**config.mk**
```make
export PLATFORM = ihp-sg13g2
export DESIGN_NAME = universal_shift_register_flat
export DESIGN_NICKNAME = d
export VERILOG_FILES = /design/src/rtl/universal_shift_register_if.sv /design/src/rtl/universal_shift_register.sv /design/src/flat_wrapper.sv
export SDC_FILE = /design/constraint.sdc
export NUM_CORES = 1
export LEC_CHECK = 0
export BUFFER_PORTS_ARGS = -buffer_cell sg13g2_buf_2
export CORE_AREA = 17 17 80 83
export DETAILED_ROUTE_END_ITERATION = 7
export DIE_AREA = 0 0 97 100
export PLACE_DENSITY_LB_ADDON = 0.05
export SYNTH_ARGS = -nofsm -noshare
export SYNTH_HDL_FRONTEND = slang
export SYNTH_SLANG_ARGS = --single-unit
```
**constraint.sdc**
```tcl
create_clock -name clk -period 0.8 [get_ports clk]
set_clock_uncertainty 0.15 [all_clocks]
set_input_delay 0.04 -clock clk [delete_from_list [all_inputs] [get_ports clk]]
set_output_delay 0.04 -clock clk [all_outputs]
set_load 0.02 [all_outputs]
```
**src/rtl/universal_shift_register_if.sv**
```systemverilog
// Data-side bundle for the universal shift register: mode/serial/parallel inputs and
// the register taps. The master drives the controls; the slave is the register itself.
interface universal_shift_register_if #(
   parameter int unsigned WIDTH = 4
);
   logic             right_s_in;
   logic             left_s_in;
   logic [1:0]       select;
   logic [WIDTH-1:0] pin;
   logic [WIDTH-1:0] pout;
   logic             s_left;
   logic             s_right;

   modport master (
      output right_s_in,
      output left_s_in,
      output select,
      output pin,
      input  pout,
      input  s_left,
      input  s_right
   );

   modport slave (
      input  right_s_in,
      input  left_s_in,
      input  select,
      input  pin,
      output pout,
      output s_left,
      output s_right
   );
endinterface

```
**src/rtl/universal_shift_register.sv**
```systemverilog
// Universal shift register: hold, shift right, shift left or parallel load each clock.
// Synchronous active-low reset wins over every mode.
module universal_shift_register #(
   parameter int unsigned WIDTH = 4
) (
   input logic                        clk,
   input logic                        reset,
   universal_shift_register_if.slave  bus
);

   typedef enum logic [1:0] {
      ModeHold  = 2'b00,
      ModeRight = 2'b01,
      ModeLeft  = 2'b10,
      ModeLoad  = 2'b11
   } mode_e;

   mode_e            mode;
   logic [WIDTH-1:0] pout_q;
   logic [WIDTH-1:0] pout_d;

   assign mode = mode_e'(bus.select);

   always_comb begin
      pout_d = pout_q;
      unique case (mode)
         ModeHold:  pout_d = pout_q;
         ModeRight: pout_d = {bus.right_s_in, pout_q[WIDTH-1:1]};
         ModeLeft:  pout_d = {pout_q[WIDTH-2:0], bus.left_s_in};
         ModeLoad:  pout_d = bus.pin;
         default:   pout_d = pout_q;
      endcase
   end

   always_ff @(posedge clk) begin
      if (!reset) begin
         pout_q <= '0;
      end else begin
         pout_q <= pout_d;
      end
   end

   // Serial taps come straight off the register: they show the bit about to leave.
   assign bus.pout    = pout_q;
   assign bus.s_left  = pout_q[WIDTH-1];
   assign bus.s_right = pout_q[0];

endmodule

```
**src/flat_wrapper.sv**
```systemverilog
// flat-port wrapper written by rule: the top's interface ports become plain ports
module universal_shift_register_flat 
#(
   parameter int unsigned WIDTH = 4
)
  (clk, reset, bus_right_s_in, bus_left_s_in, bus_select, bus_pin, bus_pout, bus_s_left, bus_s_right);
  universal_shift_register_if #(.WIDTH(WIDTH)) bus_i ();
  input logic clk;
  input logic reset;
  input wire logic [$bits(bus_i.right_s_in)-1:0] bus_right_s_in;
  input wire logic [$bits(bus_i.left_s_in)-1:0] bus_left_s_in;
  input wire logic [$bits(bus_i.select)-1:0] bus_select;
  input wire logic [$bits(bus_i.pin)-1:0] bus_pin;
  output wire logic [$bits(bus_i.pout)-1:0] bus_pout;
  output wire logic [$bits(bus_i.s_left)-1:0] bus_s_left;
  output wire logic [$bits(bus_i.s_right)-1:0] bus_s_right;
  assign bus_i.right_s_in = bus_right_s_in;
  assign bus_i.left_s_in = bus_left_s_in;
  assign bus_i.select = bus_select;
  assign bus_i.pin = bus_pin;
  assign bus_pout = bus_i.pout;
  assign bus_s_left = bus_i.s_left;
  assign bus_s_right = bus_i.s_right;
  universal_shift_register #(.WIDTH(WIDTH)) u_core (.clk(clk), .reset(reset), .bus(bus_i));
endmodule
```
==> impl_results.md, run 1 <==
* Max VDD drop at 2.001 mV
* Post-CTS setup buffer count at 0
* DRC violations left at 0
* YS warnings at 1
* HP Class: input port to flop
* Row count at 16
* GR Util All Layers at 1.772%
* Io pins at 16
* Layout area overhead at 45.98%
* Sw Share at 18.03%
* Global route overflow at 0
* Sequential Power Share at 58.6%
* Max FO, Critical Path at 4
* P_int at 409.9 uW
* Outcome: completed
* Launch point of the worst path: u_core.bus.pout[2]
* Max-Cap Viols at 0
* Antenna Nets Post-Route at 0
* Largest area contributor in the netlist: dfrbpq_1
* Max FFs per register at 4
* Die height at 100 um
* Synth top area cells: dfrbpq_1 (48%), mux4_1 (38%), and2_1 (8.9%)
* Die Wd at 97 um
* Switching Power at 90.24 uW
* Fin. max-slew vios at 0
* Mux contribution to synthesized area at 37.50%
* Post-Syn Instances at 15
* Achievable Freq at 1.348 GHz
* CP Class: flop to flop
* Ant. Diodes at 0
* Gate power share at 16.8%
* Max-fanout violation count at 0
* Initial DRC Count at 7
* Nature of the critical path endpoint: flop
* Final Hold Viols at 0
* Critical Path Start Type: flop
* Routability congestion estimate at 0.4494
* Drt first pass iters at 2
* H-tree level count at 1
* Setup TNS at 0 ns
* Placed standard-cell area at 549.8 um^2
* Root Driver: buf_2
* Worst Setup EP: u_core.bus.pout[1]
* Post-Syn Area at 406.4 um^2
* Tcrit/Tclk final at 92.75%
* Layout Cells excl Fill at 35
* Endpoints failing setup at 0
* Final Critical Period at 0.7420 ns
* Largest family of logic cells by synthesized area: multiplexers
* Dpl cells at 31
* Starting Density at 10.77%
* Detailed Route WL at 1036 um
* CTS tree: done
* Clock tree buffer depth at 2
* Clk slew on worst S/H paths at 0.03 ns
* Clock power share at 24.6%
* Compound-Gate Fraction of Synth Area at 0%
* Vias at 170
* PortBufs at 15
* Core ar. at 3774 um^2
* Seq/Total Area, Yosys at 48.21%
* Avg Cell Area, Syn at 27.10 um^2
* Dpl hpwl at 900.6 um
* Least-Margin Pin Slew at 0.08536 ns
* Post-synthesis simple-gate area fraction at 8.929%
* Largest net degree at the start of global routing at 5
* CP required at 0.67 ns
* First-pass GRT wire length at 1519 um
* Cts bufs inserted at 3
* Worst rel slew slack at 96.60%
* Synth Register Bits at 4
* Unrepaired setup endpoints after global routing: false
* DIE AREA at 9700 um^2
* Fin nets at 47
* R2R Setup Slk at 0.06 ns
* Number of tapcells at 0
* Sinks on Clock Net at 4
* Worst r2r dst: u_core.bus.pout[1]
* Synth unique cells at 5
* Layout Cell Area excl Fill at 593.3 um^2
* Fraction of layout cells with a size suffix above 1 at 51.43%
* Worst r2r src: u_core.bus.pout[2]
* Wirelength per Cell at 29.60 um
* LEAKAGE at 0.1992 uW
* Post-synthesis xor/xnor area fraction at 0%
* Synth top area share at 48.21%
* Vias per cell at 4.857
* Initial antenna violation count at 0
* R2R cell count at 2
* Clock latency on the worst-skew pair at 0.14 ns
* Pwr/cell area at 843.3 nW/um^2
* Tot Pwr at 500.4 uW
* Worst EP arrival at 0.61 ns
* Vias in the first global route at 210
* Hold_sp: bus_select[0]
## routing by layer
layer	vias up	wire length (um)	GRT usage, %
Metal1	99	-	-
Metal2	71	505	3.783
Metal3	0	531	3.342
Metal4	0	0	0
Metal5	-	0	0
## cells by family after synthesis
group	count (synthesis)
buffers and inverters	2
flip-flops	4
multiplexers	4
other	1
AND/OR/NAND/NOR	4
## critical path: stages, from the launching register on
cell	delay, ns
dfrbpq_1	0.21
mux4_1	0.18
and2_1	0.09
## layout by cell type (no fill, tap or decap), drive strengths merged
master / instances
and2: 4
buf: 18
dfrbpq: 4
dlygate4sd3: 1
mux4: 4
tiehi: 4
## worst min path at each step
stage / end / cells past startpoint
2_1_floorplan: u_core.bus.pout[0] / 1
3_3_place_gp: u_core.bus.pout[2] / 2
3_5_place_dp: u_core.bus.pout[0] / 2
4_1_cts: u_core.bus.pout[1] / 3
5_1_grt: u_core.bus.pout[2] / 3
6_report: u_core.bus.pout[2] / 3
## Yosys cell counts
library cell and number:
buf_1 2, mux4_1 4, dfrbpq_1 4, tiehi 1, and2_1 4
## per-stage QoR
step / utilization (%) / hold WS (ns) / worst slack, ns
floorplan: - / -0.02346 / 0.03730
global placement: 14.57 / 0.07748 / 0.05135
detailed placement: 14.57 / 0.07250 / 0.06253
CTS: 15.72 / 0.06621 / 0.05139
global route: 15.72 / 0.07480 / 0.001986
finish: 15.72 / 0.06670 / 0.05803
## final cells by class
cell class	count	area [um^2]
Sequential cell	4	196.0
Multi-Input combinational cell	8	188.7
Tie cell	4	29.03
Clock buffer	3	27.22
Timing Repair Buffer	16	152.4
Fill cell	285	3181
## power by group through the flow
stage	combinational [uW]	clock (uW)	sequential (uW)
floorplan	38.1	0	301
global placement	83.5	0	296
detailed placement	81.6	0	296
CTS	85.8	126	293
global route	91.6	143	294
finish	84.0	123	293
## what timing repair did
| action | in CTS | in global routing |
|---|---|---|
| hold endpoints to repair | 4 | 0 |
| gates resized for setup | 0 | 0 |
| hold buffers | 1 | 0 |
Power figures use the tool's default switching activity.
==> run 2: changes to the inputs <==
--- a/config.mk
+++ b/config.mk
@@ -7,6 +7,7 @@
 export LEC_CHECK = 0
 export BUFFER_PORTS_ARGS = -buffer_cell sg13g2_buf_2
 export CORE_AREA = 17 17 80 83
+export CTS_CLUSTER_DIAMETER = 120
 export DETAILED_ROUTE_END_ITERATION = 7
 export DIE_AREA = 0 0 97 100
 export PLACE_DENSITY_LB_ADDON = 0.05
==> constraint.sdc (replaced) <==
create_clock -name clk -period 0.92 [get_ports clk]
set_clock_uncertainty 0.15 [all_clocks]
set_input_delay 0.046 -clock clk [delete_from_list [all_inputs] [get_ports clk]]
set_output_delay 0.046 -clock clk [all_outputs]
set_load 0.02 [all_outputs]
==> run 2 against run 1 <==
Via count increased by 12%. Worst hold slack improved by 0.011 ns. Wire length decreased by 0.39%. Setup slack improved by 0.12 ns. Design area unchanged. Clock-buffer cell count unchanged. Combinational power decreased by 13%. Critical path type unchanged. Die area unchanged. Critical endpoint unchanged. Critical path depth unchanged. Cell count unchanged.
==> impl_results.md, run 2 (synthesis results as in run 1) <==
* Outcome: completed
* Final WS setup at 0.1797 ns (+0.1217 ns)
* Drt first pass iters at 2 (unchanged)
* Clk slew on worst S/H paths at 0.03 ns (about the same)
* Antenna Nets Post-Route at 0 (unchanged)
* Metal3 global-route usage at 3.342% (unchanged)
* Achievable Freq at 1.351 GHz (+0.23%)
* Clock latency on the worst-skew pair at 0.14 ns (about the same)
* Post-CTS setup buffer count at 0 (unchanged)
* Final Critical Period at 0.7403 ns (-0.001695 ns)
* Largest net degree at the start of global routing at 5 (unchanged)
* DP Worst Slack at 0.1802 ns (+0.1176 ns)
* Routability congestion estimate at 0.4565 (+1.6%)
* Max FO, Critical Path at 4 (unchanged)
* PortBufs at 15 (unchanged)
* Root Driver: buf_2
* Cts bufs inserted at 3 (unchanged)
* Launch point of the worst path: u_core.bus.pout[2]
* Layout Cell Area excl Fill at 593.3 um^2 (unchanged)
* Detailed Route WL at 1032 um (-0.39%)
* GRT busiest layer: Metal2
* Layout Cells excl Fill at 35 (unchanged)
* Core ar. at 3774 um^2 (unchanged)
* Least-Margin Pin Slew at 0.08592 ns (+0.0005546 ns)
* Dpl hpwl at 919.4 um (+2.1%)
* Unrepaired setup endpoints after global routing: false
* Global route overflow at 0 (unchanged)
* Metal4 GRT Util at 0% (unchanged)
* Tcrit/Tclk final at 80.46% (-12 points)
* LEAKAGE at 0.2000 uW (+0.40%)
* CTS tree: done
* Max-Cap Viols at 0 (unchanged)
* Starting Density at 10.77% (unchanged)
* Fraction of layout cells with a size suffix above 1 at 51.43% (unchanged)
* Dpl cells at 31 (unchanged)
* Max FFs per register at 4 (unchanged)
* First-pass GRT wire length at 1584 um (+4.3%)
* Fin. max-slew vios at 0 (unchanged)
* Worst EP arrival at 0.61 ns (about the same)
* Sinks on Clock Net at 4 (unchanged)
* Endpoints failing setup at 0 (unchanged)
* Placed standard-cell area at 549.8 um^2 (unchanged)
* CP required at 0.79 ns (+0.12 ns)
* Io pins at 16 (unchanged)
* Number of tapcells at 0 (unchanged)
* Ant. Diodes at 0 (unchanged)
* GR Util All Layers at 1.839% (+0.067 points)
* Max VDD drop at 1.991 mV (-0.53%)
* Final Hold Viols at 0 (unchanged)
* Nature of the critical path endpoint: flop
* Layout area overhead at 45.98% (unchanged)
* HP Class: input port to flop
* Clock tree buffer depth at 2 (unchanged)
* Vias in the first global route at 223 (+6.2%)
* Vias at 191 (+12%)
* H-tree level count at 1 (unchanged)
* Pwr/cell area at 730.9 nW/um^2 (-13%)
* Initial antenna violation count at 0 (unchanged)
* Worst r2r src: u_core.bus.pout[2]
* Setup TNS at 0 ns (unchanged)
* Most frequent cells in the layout: buf_2 (18), mux4_1 (4), and2_1 (4), dfrbpq_1 (4), tiehi (4)
* Fin nets at 47 (unchanged)
* Die Wd at 97 um (unchanged)
* Global routing usage on Metal2 at 4.102% (+0.32 points)
* Max-fanout violation count at 0 (unchanged)
* CP Class: flop to flop
* Initial DRC Count at 5 (-2)
* Hold_sp: bus_select[0]
* Row count at 16 (unchanged)
* Worst rel slew slack at 96.57% (about the same)
* Cts hold-fix bufs at 1 (unchanged)
* Commonest non-fill, non-tap cell in the layout: buf_2
* DIE AREA at 9700 um^2 (unchanged)
* Vias per cell at 5.457 (+12%)
* Cts repair resizes at 0 (unchanged)
* Critical Path Start Type: flop
* DRC violations left at 0 (unchanged)
* Wirelength per Cell at 29.49 um (-0.39%)
* Die height at 100 um (unchanged)
-- run 2: cell counts in the layout (fill, tap and decap cells not counted) --
Identical to the previous run, type by type.
-- run 2: final cells by class --
cell class	instances	area, um^2
multi-input combinational	8	188.7
fill	284	3181
tie	4	29.03
clock buffer	3	27.22
timing repair buffer	16	152.4
sequential	4	196.0
-- run 2: metrics by stage --
| stage | util [%] | power [uW] | hold slack, ns |
|---|---|---|---|
| after floorplan | - | 294.8 | -0.01746 |
| after global placement | 14.57 | 330.2 | 0.09094 |
| after detailed placement | 14.57 | 328.7 | 0.07904 |
| after CTS | 15.72 | 438.2 | 0.07675 |
| after global routing | 15.72 | 459.0 | 0.07916 |
| final | 15.72 | 433.6 | 0.07764 |
-- run 2: per-layer routing --
layer   wire length (um)  up-vias
Metal5                 0        -
Metal4                 0        0
Metal3               563        0
Metal2               469       91
Metal1                 -      100
-- run 2: path summary, 6_finish.rpt --
kind                            slack [ns]            endpoint  cells after the start
worst max-delay path                  0.18  u_core.bus.pout[1]                      2
worst min-delay path                  0.08  u_core.bus.pout[1]                      3
worst max register to register        0.18  u_core.bus.pout[1]                      2
worst min register to register        0.33  u_core.bus.pout[3]                      2
-- run 2: report_power, final --
group | internal [uW] | switching (uW)
Combinational | 44.2 | 29.1
Sequential | 249 | 5.97
Clock | 63.5 | 41.9
-- run 2: critical path, cell delays in order, from the launching register on --
cell and delay (ns):
dfrbpq_1 0.21, mux4_1 0.19, and2_1 0.09
